==> config.mk <==
export PLATFORM = asap7
export DESIGN_NAME = ad1939_adc_rx
export DESIGN_NICKNAME = d
export VERILOG_FILES = /design/src/rtl/ad1939_adc_rx.sv
export SDC_FILE = /design/constraint.sdc
export NUM_CORES = 1
export LEC_CHECK = 0
export ABC_CLOCK_PERIOD_IN_PS = 410
export BUFFER_PORTS_ARGS = -buffer_cell BUFx2_ASAP7_75t_R
export CAP_MARGIN = 5
export CORE_AREA = 1.5 1.5 13.7 22.9
export CORNER = TC
export DETAILED_ROUTE_END_ITERATION = 12
export DIE_AREA = 0 0 15.2 24.4
export GPL_ROUTABILITY_DRIVEN = 1
export MAX_ROUTING_LAYER = M5
export PLACE_DENSITY = 0.58
export SLEW_MARGIN = 20
export SYNTH_ARGS = -nofsm -noshare
export SYNTH_HDL_FRONTEND = slang
export SYNTH_SLANG_ARGS = --single-unit
==> constraint.sdc <==
# times in ps, capacitances in fF
create_clock -name clk -period 410 [get_ports clk]
set_clock_uncertainty 15 [all_clocks]
set_input_delay 82 -clock clk [delete_from_list [all_inputs] [get_ports clk]]
set_output_delay 82 -clock clk [all_outputs]
set_load 3 [all_outputs]
==> src/rtl/ad1939_adc_rx.sv <==
// ad1939_adc_rx: AD1939 ADC serial port deserializer to Avalon-ST, one word per channel.
// Optional AD1939_ADC_RX_STATS_EN adds frame_count / drop_count outputs.
module ad1939_adc_rx #(
  parameter int DATA_WIDTH = 24,
  parameter int MSB_DELAY  = 1
) (
  input  logic                  clk,
  input  logic                  reset_n,
  input  logic                  enable,
  input  logic                  abclk,
  input  logic                  alrclk,
  input  logic                  asdata1,
  input  logic                  asdata2,
  output logic [DATA_WIDTH-1:0] out_data,
  output logic [1:0]            out_channel,
  output logic                  out_valid,
  input  logic                  out_ready,
  input  logic                  err_clr,
  output logic                  overflow,
`ifdef AD1939_ADC_RX_STATS_EN
  output logic [31:0]           frame_count,
  output logic [15:0]           drop_count,
`endif
  output logic                  short_frame
);
  localparam int CW = $clog2(DATA_WIDTH + 1);
  localparam logic [CW-1:0] DW_C = CW'(DATA_WIDTH);
  localparam logic [CW-1:0] LAST_C = CW'(DATA_WIDTH - 1);
  localparam int WW = DATA_WIDTH + 2;
  typedef enum logic [1:0] {IDLE, WAIT_LR, SHIFT} state_t;
  state_t state_q, state_d;
  logic [3:0] sync1_q, sync2_q, hist_q;
  logic lr_prev_q, lr_prev_d, skip_q, skip_d;
  logic [CW-1:0] bit_cnt_q, bit_cnt_d;
  logic [DATA_WIDTH-1:0] sr1_q, sr1_d, sr2_q, sr2_d;
  logic [WW-1:0] buf1_q, buf1_d, buf2_q, buf2_d, w1, w2;
  logic [1:0] pending_q, pending_d, pend;
  logic [DATA_WIDTH-1:0] out_data_q, out_data_d;
  logic [1:0] out_channel_q, out_channel_d;
  logic out_valid_q, out_valid_d, overflow_q, overflow_d, short_q, short_d;
  logic bclk_edge, lr, lr_chg, start, shifting, complete, short_ev, drop, new_pair, load;
`ifdef AD1939_ADC_RX_STATS_EN
  logic [31:0] fc_q, fc_d;
  logic [15:0] dc_q, dc_d;
`endif
  // Slot bits are taken from the history stage, i.e. the value just before the rising edge
  always_comb begin
    bclk_edge = sync2_q[0] & ~hist_q[0];
    lr        = hist_q[1];
    lr_chg    = lr != lr_prev_q;
    start     = bclk_edge && lr_chg && enable && state_q != IDLE;
    shifting  = state_q == SHIFT && bclk_edge && !lr_chg && !skip_q && bit_cnt_q < DW_C;
    complete  = shifting && bit_cnt_q == LAST_C;
    short_ev  = state_q == SHIFT && bclk_edge && lr_chg && bit_cnt_q < DW_C;
    drop      = complete && pending_q != 2'd0;
    new_pair  = complete && pending_q == 2'd0;
    state_d   = !enable ? IDLE : state_q == IDLE ? WAIT_LR : start ? SHIFT : state_q;
    lr_prev_d = bclk_edge ? lr : lr_prev_q;
    bit_cnt_d = start ? '0 : shifting ? bit_cnt_q + 1'b1 : bit_cnt_q;
    skip_d    = start ? (MSB_DELAY != 0) : (state_q == SHIFT && bclk_edge) ? 1'b0 : skip_q;
    sr1_d     = shifting ? {sr1_q[DATA_WIDTH-2:0], hist_q[2]} : sr1_q;
    sr2_d     = shifting ? {sr2_q[DATA_WIDTH-2:0], hist_q[3]} : sr2_q;
    w1        = new_pair ? {1'b0, lr, sr1_d} : buf1_q;
    w2        = new_pair ? {1'b1, lr, sr2_d} : buf2_q;
    buf1_d    = w1;
    buf2_d    = w2;
    pend      = new_pair ? 2'd2 : pending_q;
    load      = pend != 2'd0 && (!out_valid_q || out_ready);
    pending_d = pend - {1'b0, load};
    out_valid_d = load || (out_valid_q && !out_ready);
    {out_channel_d, out_data_d} = load ? (pend == 2'd2 ? w1 : w2) : {out_channel_q, out_data_q};
    overflow_d = drop || (overflow_q && !err_clr);
    short_d    = short_ev || (short_q && !err_clr);
`ifdef AD1939_ADC_RX_STATS_EN
    fc_d = (err_clr ? 32'd0 : fc_q) + {31'd0, complete && lr};
    dc_d = err_clr ? {15'd0, drop} : (drop && dc_q != 16'hFFFF) ? dc_q + 16'd1 : dc_q;
`endif
  end
  always_ff @(posedge clk or negedge reset_n) begin
    if (!reset_n) begin
      sync1_q       <= '0;
      sync2_q       <= '0;
      hist_q        <= '0;
      state_q       <= WAIT_LR;
      lr_prev_q     <= 1'b0;
      skip_q        <= 1'b0;
      bit_cnt_q     <= '0;
      sr1_q         <= '0;
      sr2_q         <= '0;
      buf1_q        <= '0;
      buf2_q        <= '0;
      pending_q     <= '0;
      out_data_q    <= '0;
      out_channel_q <= '0;
      out_valid_q   <= 1'b0;
      overflow_q    <= 1'b0;
      short_q       <= 1'b0;
`ifdef AD1939_ADC_RX_STATS_EN
      fc_q          <= '0;
      dc_q          <= '0;
`endif
    end else begin
      sync1_q       <= {asdata2, asdata1, alrclk, abclk};
      sync2_q       <= sync1_q;
      hist_q        <= sync2_q;
      state_q       <= state_d;
      lr_prev_q     <= lr_prev_d;
      skip_q        <= skip_d;
      bit_cnt_q     <= bit_cnt_d;
      sr1_q         <= sr1_d;
      sr2_q         <= sr2_d;
      buf1_q        <= buf1_d;
      buf2_q        <= buf2_d;
      pending_q     <= pending_d;
      out_data_q    <= out_data_d;
      out_channel_q <= out_channel_d;
      out_valid_q   <= out_valid_d;
      overflow_q    <= overflow_d;
      short_q       <= short_d;
`ifdef AD1939_ADC_RX_STATS_EN
      fc_q          <= fc_d;
      dc_q          <= dc_d;
`endif
    end
  end
  assign out_data    = out_data_q;
  assign out_channel = out_channel_q;
  assign out_valid   = out_valid_q;
  assign overflow    = overflow_q;
  assign short_frame = short_q;
`ifdef AD1939_ADC_RX_STATS_EN
  assign frame_count = fc_q;
  assign drop_count  = dc_q;
`endif
endmodule
## Yosys cells after proc, flatten, opt, wreduce, memory -nomap -nowiden

Cells that the tools add are included.

- Equality and inequality tests: 5
- Reductions and logical operators: 32
- Bitwise gates (word level): 2
- Mux-type cells: 13
- Add/subtract/negate cells: 2
- Order comparisons: 1

Operator list:

| operator | number |
|---|---|
| $mux 26 | 3 |
| $mux 24 | 2 |
| $logic_and 1x1->1 | 16 |
| $mux 5 | 2 |
| $reduce_bool 2->1 | 5 |
| $mux 2 | 4 |
| $add 5x1->5 const B | 1 |
| $eq 5x5->1 const B | 1 |
| $logic_not 1->1 | 5 |
| $lt 5x5->1 const B | 1 |
| $eq 2x2->1 const B | 2 |
| $logic_not 2->1 | 2 |
| $logic_or 1x1->1 | 4 |
| $ne 3x1->1 const B | 1 |
| $mux 1 | 2 |
| $sub 2x1->2 | 1 |
| $and 1x1->1 | 1 |
| $ne 1x1->1 | 1 |
| $not 1->1 | 1 |

- Register bits after elaboration: 152
- Input port bits: 9
- Word-level logic and storage cells: 72
- Output and inout bits: 29

## Depth between registers and ports, before layout

Gate-level depths: netlist (run 1).

- Depth in word-level cells: 12
- Depth in mapped cells: 7
- Mapped depth without buffers: 5

## Worst setup path after synthesis (run 1)

No wires, ideal clock.

- Path kind: reg2reg
- Start: reg bit_cnt_q[3]
- End: reg buf2_q[10]
- Period minus slack after synthesis: 337.2 ps
- Data arrival time: 296.4 ps
- Data required time: 369.2 ps
- Setup time: 25.8 ps
- Cell stages (with the launch flop): 8
- Path buffers: 2
- Slack: 72.8 ps
- Cell sequence: DFFASRHQNx1 -> NOR2x1 -> OR5x1 -> OR4x2 -> BUFx6f -> BUFx3 -> AND2x2 -> AOI21x1

- Cells in the longest elaborated chain, start to end: 5
- Elaborated cells between the ends (all ways): 7
- Classes of those cells: order compare: 1; eq/ne: 1; mux: 2; reduce/logical: 3

Ends and longest elaborated chain:

| what | line | RTL |
|---|---|---|
| start: declaration | 34 | `logic [CW-1:0] bit_cnt_q, bit_cnt_d;` |
| start signal: assignment | 109 | `bit_cnt_q <= bit_cnt_d;` |
| $lt 5x5->1 | 52 | `shifting = state_q == SHIFT && bclk_edge && !lr_chg && !skip_q && bit_cnt_q < DW_C;` |
| $logic_and 1x1->1 | 52 |  |
| $logic_and 1x1->1 | 53 | `complete = shifting && bit_cnt_q == LAST_C;` |
| $logic_and 1x1->1 | 56 | `new_pair = complete && pending_q == 2'd0;` |
| $mux 26 (*) | 64 | `w2 = new_pair ? {1'b1, lr, sr2_d} : buf2_q;` |
| via buf2_d[10] | 36 | `logic [WW-1:0] buf1_q, buf1_d, buf2_q, buf2_d, w1, w2;` |
| end signal: assignment | 113 | `buf2_q <= buf2_d;` |
| end: declaration | 36 |  |

The timed path passes the listed nets; every way through them passes the cells marked *.
A chain may end at the register's enable or synchronous reset.

## Final worst setup path (run 1)

- Start: reg bit_cnt_q[3]
- End: reg bit_cnt_q[0]

- Cells in the longest elaborated chain, start to end: 3

Ends and longest elaborated chain:

| what | line |
|---|---|
| $lt 5x5->1 | 52 |
| $logic_and 1x1->1 | 52 |
| $reduce_bool 2->1 (no source line) | - |

Every way passes these cells.

==> metrics.md, run 1 <==
| Metric | Value |
|---|---|
| Wire length on M2 | ~650 um |
| Number of warnings issued by yosys | 1 |
| Largest net degree at the start of global routing | roughly 50 |
| Num ports | 38 |
| Initial Util | 37.56% |
| Final instance area | ~110 um2 |
| 1st-pass router iterations | 4 |
| Grt total ovfl | 0 |
| Gpl congestion | 0.5539 |
| Rows | between 70 and 80 |
| Die area | 370.9 um2 |
| Postcts setup bufs | 0 |
| Syn_area_per_cell | between 0.15 and 0.2 um2 |
| Synth unique cells | 31 |
| Final Core Density | 44.48% |
| Worst path arrival time | approximately 430 ps |
| Multi-input logic area | around 33 um2 |
| Post-Syn Area | 96.10 um2 |
| Max FO, Critical Path | 50 |
| Rel. slew slack | 50.67% |
| Compound-cell area share of the yosys netlist | between 15 and 20% |
| Post-layout nets | 760 |
| Gr usage total | around 8.1% |
| Vias | roughly 6000 |
| Core footprint | 255.9 um2 |
| Min cycle time layout | ~380 ps |
| Fraction of registers with async set/reset | 100.0% |
| Max cap viols | 0 |
| Die Ht | between 20 and 25 um |
| Port bufs | 37 |
| Synthesis-to-finish area growth | 18.43% |
| Largest family of logic cells by synthesized area | simple AND/OR/NAND/NOR gates |
| Most frequent cell after synthesis | DFFASRHQNx1 |
| # DRC | 0 |
| Flops & latches, synth | 150 |
| Min-delay worst type | in2reg |
| Count of cells resized by post-cts repair | 0 |
| First-pass GRT wire length | between 2000 and 3000 um |
| Final non-filler cell total | between 900 and 1000 |
| Clock Path Buffers | 2 |
| Fmax | approximately 2.6 GHz |
| Worst Tran Pin Value | around 160 ps |
| Run status | complete, no violations |
| Setup TNS | 0 ps |
| Register area | 56.86 um2 |
| CP Class | reg2reg |
| Share of cells above drive strength 1 | a little over a fifth |
| Via density per instance | around 6.4 |
| Register area share after synthesis | 59.17% |
| Fin. max-slew vios | 0 |
| Initial DRC count | about 160 |
| Dominant cell type by area after synthesis | DFFASRHQNx1 |
| Setup violators final | 0 |
| Top cells by count, synth | DFFASRHQNx1, AOI21x1, AND3x1 |
| Clock transition at path regs | roughly 15 ps |
| Worst skew pair latency | around 85 ps |
| CTS sink count | 150 |
| Final Hold Viols | 0 |
| IR drop worst, VDD | between 3000 and 4000 uV |
| Inst Count DP | between 800 and 900 |
| Total CTS buffers | 17 |
| Power per cell area | around 10000 mW/mm2 |
| Synth top area cells | DFFASRHQNx1, AOI21x1, AND3x1 |
| Ys flop type | DFFASRHQNx1 |
| H-tree depth | 4 |
| Number of diodes | 0 |
| Number of nets still failing antenna checks after routing | 0 |
| CTS tree | done |
| Vias in the first global route | between 5000 and 6000 |
| Area fraction of the dominant cell type after synthesis | between 50% and 60% |
| Required @ worst endpoint | about 460 ps |
| XOR/XNOR Fraction of Synth Area | less than 1% |
| Worst Setup End Kind | flip-flop |
| Gate Count Post-Synth | 564 |
| Detailed Route WL | 1818 um |
| WL M4 | between 100 and 150 um |
| WL M3 | roughly 1000 um |
| Final worst-path cycle share | 92.77% |
| CP startpoint kind | flip-flop |
| WHS | around 7.5 ps |
| Die X-Extent | 15.20 um |
| Adder-cell share of the synthesized area | 0% |
| Root Driver | BUFx4 |
| Fillers | between 1000 and 1500 |
| Leak | around 77 nW |
| Simple-Gate Fraction of Synth Area | between 15 and 20% |
| RSZ-0062 raised after global routing | false |
| DR WL/cell | between 1.5 and 2 um |
| Detail Placement HPWL | about 1200 um |
| DP Area | 107.9 um2 |
[metal layers]
metal  global-route usage (%)  vias up  share of wire (%)
M1                          -     2174                  -
M2                      12.25     3483                 35
M3                      13.93      219                 56
M4                      1.874       33                5.6
M5                      1.983        0                2.4
M6                          -        0                  0
M7                          -        -                  0
[cell families after synthesis]
group,Yosys count
other,1
AOI/OAI and AO/OA,136
buffers and inverters,90
DFF,150
xor gates and xnor gates,2
and+or+nand+nor,185
[cell type report]
cell class,instances,share of cell area (%)
tie cells,150,5.765
clock inverters,1,0.06405
repair buffers,63,4.625
flip-flops and latches,150,49.96
inverters,46,1.768
clock buffers,28,4.458
multi-input cells,323,29.36
well taps,156,3.997
[layout by cell type, fill, tap and decap left out]
master	Yosys	final
AND2x2	29	29
AND3x1	50	50
AND4x1	3	3
AND5x1	25	25
AO21x1	1	1
AO221x1	1	1
AO22x1	1	1
AOI21x1	95	95
AOI22x1	1	1
BUFx10	0	20
BUFx2	34	49
BUFx3	3	10
BUFx4	0	2
BUFx6f	7	5
BUFx8	0	5
DFFASRHQNx1	150	150
INVx1	46	46
INVx3	0	1
NAND2x1	31	31
NAND3x1	1	1
NOR2x1	6	6
OA211x2	25	25
OA21x2	5	5
OAI21x1	5	5
OAI22x1	2	2
OR2x2	4	4
OR2x4	1	1
OR3x1	29	29
OR3x2	1	1
OR4x1	1	1
OR4x2	2	2
OR5x1	2	2
TIEHIx1	1	150
XNOR2x2	1	1
XOR2x2	1	1
[sequential cells by signal (all words and copies together), names as in the netlist, 2 cells and up]
| name | flops |
|---|---|
| pending_q | 2 |
| out_data | 24 |
| sync2_q | 4 |
| buf2_q | 26 |
| hist_q | 4 |
| out_channel | 2 |
| bit_cnt_q | 5 |
| sync1_q | 4 |
| sr1_q | 23 |
| sr2_q | 23 |
| buf1_q | 26 |
| state_q | 2 |
[where the power goes]
part	total, mW	leakage (nW)	internal (mW)	switching, mW
combinational	0.362	47.7	0.168	0.194
clock	0.402	7.43	0.249	0.153
sequential	0.383	22.4	0.357	0.0259
total	1.15	77.5	0.774	0.372
[through the flow]
stage	worst slack, ps	total power [mW]
2_1_floorplan	72.76	0.6820
3_3_place_gp	46.68	0.7492
3_5_place_dp	44.59	0.7524
4_1_cts	44.44	1.156
5_1_grt	22.26	1.189
6_report	29.66	1.146
[worst paths after layout]
path	cells past startpoint	to	slack, ps	start
min in group asynchronous	2	buf2_q[21]$_DFF_PN0_	12	reset_n
setup reg to reg	7	bit_cnt_q[0]$_DFFE_PN0P_	30	bit_cnt_q[3]$_DFFE_PN0P_
hold / removal	2	state_q[1]$_DFFE_PN0P_	8	enable
setup / recovery	7	bit_cnt_q[0]$_DFFE_PN0P_	30	bit_cnt_q[3]$_DFFE_PN0P_
hold reg to reg	1	hist_q[1]$_DFF_PN0_	26	sync2_q[1]$_DFF_PN0_
max in group asynchronous	3	buf2_q[25]$_DFF_PN0_	265	reset_n
[worst max-delay path, cell delays in order, from the launching register on]
cell	delay [ps]
DFFASRHQNx1	75
OR2x4	37
AND5x1	50
BUFx6f	34
NAND2x1	20
BUFx6f	46
NAND2x1	24
AND3x1	27
[timing repair]
item | in CTS | in global routing
endpoints found under the hold margin | 16 | 0
endpoints found under the setup margin | 0 | 0
hold buffers | 10 | 0
Power figures use the tool's default switching activity.
==> run 2, diff against run 1 <==
ABC_AREA = 1   (was default)
CORE_AREA = 1.5 1.5 14.6 24.5   (was 1.5 1.5 13.7 22.9)
DIE_AREA = 0 0 16.1 26   (was 0 0 15.2 24.4)
==> run 2 against run 1 <==
Non-clock buffer count decreased by 4. Maximum frequency increased by 1.8%. Sequential share of layout area decreased by 5.9 points. Critical path depth is the same. Sequential power decreased by 15%. Cell area up 15%. Synthesized area increased by 16%. Hold slack got worse by 4.1 ps. Global-route usage is 0.31 points lower. First-iteration DRC count is 20% lower. Core utilization fell by 0.33 points. Register-to-register slack improved by 7 ps.
==> metrics.md, run 2 <==
| Metric | Value |
|---|---|
| Most used cell, CP | AOI21x1 |
| Initial DRC count | 129 (was 162) |
| Syn_area_per_cell | 0.1498 um2 (was 0.1704 um2) |
| Number of warnings issued by yosys | 1 (unchanged) |
| Vias in the first global route | 6195 (was 5638) |
| Detail Placement HPWL | 1311 um (was 1174 um) |
| NetSw | 0.3197 mW (was 0.3724 mW) |
| Ys flop type | DFFASRHQNx1 (unchanged) |
| Num ports | 38 (unchanged) |
| Internal power component | 0.7474 mW (was 0.7737 mW) |
| Switching share of power | 29.96% (was 32.49%) |
| Slowest Stage Delay on Critical Path | 86 ps (was 75 ps) |
| Rows | 84 (was 78) |
| Largest net degree at the start of global routing | 60 (was 51) |
| Worst skew pair latency | 79 ps (was 85 ps) |
| Synth unique cells | 39 (was 31) |
| Clock Power Share | 52.3% (was 35.0%) |
| H-tree depth | 4 (unchanged) |
| Synth top area cells | DFFASRHQNx1, OAI21x1, NAND2x1 (was DFFASRHQNx1, AOI21x1, AND3x1) |
| DP Worst Slack | 33.19 ps (was 44.59 ps) |
| Run status | complete, no violations (unchanged) |
| Register area | 57.62 um2 (was 56.86 um2) |
| Port bufs | 37 (unchanged) |
| Dominant cell type by area after synthesis | DFFASRHQNx1 (unchanged) |
| Biggest regs | buf1_q (26), buf2_q (26) |
| Synthesis-to-finish area growth | 17.88% (was 18.43%) |
| Worst path arrival time | 415 ps (was 434 ps) |
| Flops & latches, synth | 152 (was 150) |
| Power per cell area | 8156 mW/mm2 (was 10070 mW/mm2) |
| Final instance area | 130.8 um2 (was 113.8 um2) |
| Post-Syn Area | 111.0 um2 (was 96.10 um2) |
| Fmax | 2.677 GHz (was 2.629 GHz) |
| Fraction of registers with async set/reset | 100.0% (unchanged) |
| Number of nets still failing antenna checks after routing | 0 (unchanged) |
| Min-delay worst type | in2async (was in2reg) |
| Final non-filler cell total | 1115 (was 917) |
| Max cap viols | 0 (unchanged) |
| Max FO, Critical Path | 25 (was 50) |
| DR WL/cell | 1.748 um (was 1.983 um) |
| First-pass GRT wire length | 3195 um (was 2929 um) |
| CTS tree | done (unchanged) |
| Fillers | 1562 (was 1295) |
| CTS sink count | 152 (was 150) |
| Die area | 418.6 um2 (was 370.9 um2) |
| # DRC | 0 (unchanged) |
| Final worst-path cycle share | 91.11% (was 92.77%) |
| Buf+Inv Stages, Crit Path | 1 (was 2) |
| Rel. slew slack | 59.48% (was 50.67%) |
| Gate Count Post-Synth | 741 (was 564) |
| Die X-Extent | 16.10 um (was 15.20 um) |
| Fin. max-slew vios | 0 (unchanged) |
| Clock Path Buffers | 2 (unchanged) |
| Share of cells above drive strength 1 | 18.37% (was 21.16%) |
| Via density per instance | 5.762 (was 6.444) |
| Post-layout nets | 944 (was 760) |
| Most frequent cell after synthesis | DFFASRHQNx1 (unchanged) |
| Most frequent cells in the layout | DFFASRHQNx1, TIEHIx1, INVx1, OAI21x1, NAND2x1 (was DFFASRHQNx1, TIEHIx1, AOI21x1, AND3x1, BUFx2) |
| CP Class | reg2reg (unchanged) |
| Worst path cell trace | XOR2x1, NOR2x2, NAND3x2, AO21x2, INVx6, AOI21x1, AOI21x1 (was OR2x4, AND5x1, BUFx6f, NAND2x1, BUFx6f, NAND2x1, AND3x1) |
| Inst Count DP | 1080 (was 878) |
| Worst Setup End Kind | flip-flop (unchanged) |
| Root Driver | BUFx8 (was BUFx4) |
| RSZ-0062 raised after global routing | false (unchanged) |
| Leak | 95.57 nW (was 77.50 nW) |
| Clock transition at path regs | 12 ps (was 15 ps) |
| Detailed Route WL | 1949 um (was 1818 um) |
| IR drop worst, VDD | 2990 uV (was 3231 uV) |
| Setup violators final | 0 (unchanged) |
| Worst Tran Pin Value | 129.7 ps (was 157.9 ps) |
| Total CTS buffers | 17 (unchanged) |
| Final WS setup | 36.43 ps (was 29.66 ps) |
| Number of diodes | 0 (unchanged) |
| 1st-pass router iterations | 3 (was 4) |
| Grt total ovfl | 0 (unchanged) |
| Gr usage total | 7.781% (was 8.088%) |
| Required @ worst endpoint | 452 ps (was 464 ps) |
| Gpl congestion | 0.5814 (was 0.5539) |
| CP startpoint kind | flip-flop (unchanged) |
| Register area share after synthesis | 51.91% (was 59.17%) |
| Multi-input logic area | 41.93 um2 (was 33.42 um2) |
| Critical path's top delay family | compound AO/OA/AOI/OAI gates (was simple AND/OR/NAND/NOR gates) |
| Initial Util | 37.45% (was 37.56%) |
| Top cells by count, synth | DFFASRHQNx1, INVx1, OAI21x1 (was DFFASRHQNx1, AOI21x1, AND3x1) |
| Area fraction of the dominant cell type after synthesis | 51.91% (was 59.17%) |
| Final Hold Viols | 0 (unchanged) |
| Core footprint | 296.4 um2 (was 255.9 um2) |
| Count of cells resized by post-cts repair | 0 (unchanged) |
| Min cycle time layout | 373.6 ps (was 380.3 ps) |
| DP Area | 123.0 um2 (was 107.9 um2) |
| Power share of the combinational group | 17.2% (was 31.6%) |
| Setup TNS | 0 ps (unchanged) |
| Sequential Power Share | 30.5% (was 33.4%) |
| Vias | 6425 (was 5909) |
| Die Ht | 26 um (was 24.40 um) |
| Slowest cell on crit path | DFFASRHQNx1 (unchanged) |
| Final Power | 1.067 mW (was 1.146 mW) |
## run 2: cell count changes after synthesis, moves of 25 or more
cell	delta
AOI21x1	-43
AND5x1	-25
INVx1	+77
OR3x1	-27
AND3x1	-47
INVx2	+27
AO21x1	+27
NOR2x1	+53
NAND2x1	+63
OAI21x1	+95
## run 2: path summary, 6_finish.rpt
kind / startpoint / endpoint / slack [ps] / depth (start not counted)
max: hist_q[1]$_DFF_PN0_ / out_data[10]$_DFFE_PN0P_ / 36 / 7
min: reset_n / buf2_q[18]$_DFF_PN0_ / 3 / 1
max reg2reg: hist_q[1]$_DFF_PN0_ / out_data[10]$_DFFE_PN0P_ / 36 / 7
min reg2reg: sync2_q[2]$_DFF_PN0_ / hist_q[2]$_DFF_PN0_ / 28 / 1
max in group asynchronous: reset_n / out_data[3]$_DFFE_PN0P_ / 269 / 2
min in group clk: alrclk / sync1_q[1]$_DFF_PN0_ / 7 / 2
## run 2: through the flow
| stage | utilization, % | hold WS (ps) |
|---|---|---|
| 2_1_floorplan | - | 31.63 |
| 3_3_place_gp | 41.51 | 31.93 |
| 3_5_place_dp | 41.51 | 32.64 |
| 4_1_cts | 44.15 | 1.062 |
| 5_1_grt | 44.15 | 0.5565 |
| 6_report | 44.15 | 3.476 |
## run 2: what timing repair did
| item | in CTS | in global routing |
|---|---|---|
| endpoints found under the hold margin | 4 | 0 |
| hold buffers | 4 | 0 |
| setup buffers | 0 | 0 |
## run 2: final cells by class
cell class	count	area share [%]
clock buffer	28	5.561
clock inverter	3	0.1894
inverter	152	5.471
multi-input combinational	401	32.05
sequential	152	44.04
tap	168	3.744
tie	152	5.081
timing repair buffer	59	3.867
## run 2: cells by family after synthesis
kind of cell,Yosys count,share of synthesized area (%)
AO/OA/AOI/OAI,189,19.22
XOR/XNOR,3,0.4597
buffers and inverters,187,10.27
flip-flops,152,51.91
other,1,0.03941
AND/OR/NAND/NOR,209,18.10
## run 2: metal layers
metal / vias up / global-route usage, % / wire (um)
M7: - / - / 0
M2: 3743 / 12.66 / 775
M6: 0 / - / 0
M5: 0 / 2.082 / 47
M3: 167 / 12.76 / 1039
M4: 34 / 1.539 / 86
M1: 2481 / - / -
## run 2: worst register-to-register path: stages, from the launching register on
cell,delay (ps)
DFFASRHQNx1,86
XOR2x1,43
NOR2x2,26
NAND3x2,19
AO21x2,60
INVx6,55
AOI21x1,33
AOI21x1,16
## run 2: power groups by stage
stage | logic (mW) | registers, mW | clock network, mW
6_report | 0.184 | 0.326 | 0.558
5_1_grt | 0.196 | 0.328 | 0.580
4_1_cts | 0.186 | 0.326 | 0.565
3_5_place_dp | 0.185 | 0.331 | 0
3_3_place_gp | 0.184 | 0.332 | 0
2_1_floorplan | 0.148 | 0.328 | 0
==> run 3, diff against run 2 <==
GPL_ROUTABILITY_DRIVEN = default   (was 1)
HOLD_SLACK_MARGIN = 10.0   (was default)
==> run 3 against run 2 <==
Maximum frequency rose by 0.10%. Die area did not move. Sequential power is essentially flat. Final cell count up 0.54%. Via count up 0.34%. Combinational power hardly changed. Register-to-register slack is essentially flat. Critical path type unchanged.
==> metrics.md, run 3 (synthesis results as in run 2) <==
| Metric | Value |
|---|---|
| Count of cells resized by post-cts repair | 0 (unchanged) |
| Setup TNS | 0 ps (unchanged) |
| Max cap viols | 0 (unchanged) |
| Fin. max-slew vios | 0 (unchanged) |
| Min cycle time layout | 373.2 ps (was 373.6 ps) |
| Run status | complete, no violations (unchanged) |
| Final Core Density | 44.29% (was 44.15%) |
| Largest net degree at the start of global routing | 60 (unchanged) |
| Synthesis-to-finish area growth | 18.27% (was 17.88%) |
| CTS sink count | 152 (unchanged) |
| Slowest cell on crit path | DFFASRHQNx1 (unchanged) |
| Worst path arrival time | 415 ps (about the same) |
| Initial DRC count | 128 (was 129) |
| Core footprint | 296.4 um2 (unchanged) |
| IR drop worst, VDD | 2993 uV (was 2990 uV) |
| RSZ-0062 raised after global routing | false (unchanged) |
| Worst Setup End Kind | flip-flop (unchanged) |
| Number of diodes | 0 (unchanged) |
| Biggest regs | buf1_q (26), buf2_q (26) (unchanged) |
| Number of nets still failing antenna checks after routing | 0 (unchanged) |
| Leak | 95.98 nW (was 95.57 nW) |
| Gr usage total | 7.806% (was 7.781%) |
| Root Driver | BUFx8 (unchanged) |
| Clock Path Buffers | 2 (unchanged) |
| WL M4 | 83 um (was 86 um) |
| CTS tree | done (unchanged) |
| Fmax | 2.680 GHz (was 2.677 GHz) |
| Worst skew pair latency | 79 ps (about the same) |
| Total CTS buffers | 17 (unchanged) |
| Post-layout nets | 950 (was 944) |
| DR WL/cell | 1.740 um (was 1.748 um) |
| Initial Util | 37.45% (unchanged) |
| Max FO, Critical Path | 25 (unchanged) |
| # DRC | 0 (unchanged) |
| CP startpoint kind | flip-flop (unchanged) |
| Worst Tran Pin Value | 129.7 ps (about the same) |
| Slowest Stage Delay on Critical Path | 86 ps (about the same) |
| Final Power | 1.068 mW (was 1.067 mW) |
| Rel. slew slack | 59.45% (was 59.48%) |
| 1st-pass router iterations | 3 (unchanged) |
| Final worst-path cycle share | 91.02% (was 91.11%) |
| Final Hold Viols | 0 (unchanged) |
| Rows | 84 (unchanged) |
| Grt total ovfl | 0 (unchanged) |
| DP Area | 123.0 um2 (unchanged) |
| Final instance area | 131.3 um2 (was 130.8 um2) |
| H-tree depth | 4 (unchanged) |
| Via density per instance | 5.751 (was 5.762) |
| Share of cells above drive strength 1 | 18.89% (was 18.37%) |
| Setup violators final | 0 (unchanged) |
| Die X-Extent | 16.10 um (unchanged) |
| Detail Placement HPWL | 1311 um (unchanged) |
| Most used cell, CP | AOI21x1 (unchanged) |
| Num ports | 38 (unchanged) |
| Gpl congestion | 0.5814 (unchanged) |
| Most frequent cells in the layout | DFFASRHQNx1, TIEHIx1, INVx1, OAI21x1, NAND2x1 (unchanged) |
| Die area | 418.6 um2 (unchanged) |
| First-pass GRT wire length | 3207 um (was 3195 um) |
| Vias in the first global route | 6237 (was 6195) |
| R2R Path Start | hist_q[1]$_DFF_PN0_ (unchanged) |
| Power per cell area | 8134 mW/mm2 (was 8156 mW/mm2) |
| Min-delay worst type | in2reg (was in2async) |
| Vias | 6447 (was 6425) |
| Die Ht | 26 um (unchanged) |
| Required @ worst endpoint | 452 ps (about the same) |
| Clock transition at path regs | 12 ps (about the same) |
| WHS | 17.21 ps (was 3.476 ps) |
| Worst Hold Launch | err_clr |
| Wire length on M2 | 778 um (was 775 um) |
| Detailed Route WL | 1950 um (was 1949 um) |
| Port bufs | 37 (unchanged) |
| Critical Path Source | hist_q[1]$_DFF_PN0_ (unchanged) |
| Worst path cell trace | XOR2x1, NOR2x2, NAND3x2, AO21x2, INVx6, AOI21x1, AOI21x1 (unchanged) |
| CP Class | reg2reg (unchanged) |
| Fillers | 1564 (was 1562) |
| WL M3 | 1040 um (was 1039 um) |
==> run 3: final cells by class <==
type	count	area (um2)	area share, %
well taps	168	4.899	3.732
clock inverters	3	0.2479	0.1888
repair buffers	65	5.497	4.187
tie cells	152	6.648	5.064
inverters	152	7.159	5.453
multi-input cells	401	41.93	31.94
flip-flops and latches	152	57.62	43.89
clock buffers	28	7.275	5.542
==> run 3: power by group <==
group	switching (mW)	internal (mW)
logic	0.112	0.0721
registers	0.0210	0.305
clock network	0.186	0.371
==> run 3: final timing paths <==
path | slack (ps) | endpoint | cells past startpoint
max | 37 | out_data[10]$_DFFE_PN0P_ | 7
min | 17 | overflow$_DFF_PN0_ | 3
max reg2reg | 37 | out_data[10]$_DFFE_PN0P_ | 7
min reg2reg | 28 | hist_q[2]$_DFF_PN0_ | 1
max in group asynchronous | 253 | out_data[3]$_DFFE_PN0P_ | 3
min in group asynchronous | 19 | buf2_q[18]$_DFF_PN0_ | 2
==> run 3: critical path: cells and delay by family, from the launching register on <==
family	cells	cell delay (ps)
buffers and inverters	1	51
xor gates and xnor gates	1	43
and+or+nand+nor	2	44
DFF	1	86
AOI/OAI and AO/OA	3	98
==> run 3: through the flow <==
step | setup WS [ps] | std cells
3_5_place_dp | 33.19 | 1080
2_1_floorplan | 93.39 | 892
4_1_cts | 34.93 | 1120
5_1_grt | 21.42 | 1121
6_report | 36.82 | 1121
3_3_place_gp | 40.61 | 1080
==> run 3: timing repair <==
action | CTS | global route
setup buffers | 0 | 0
endpoints found under the hold margin | 28 | 1
hold buffers | 9 | 1
==> run 3: routing by layer <==
layer | share of wire (%) | track usage [%]
M3 | 53 | 12.85
M2 | 40 | 12.67
M5 | 2.4 | 2.072
M4 | 4.3 | 1.539
M7 | 0 | -
M6 | 0 | -
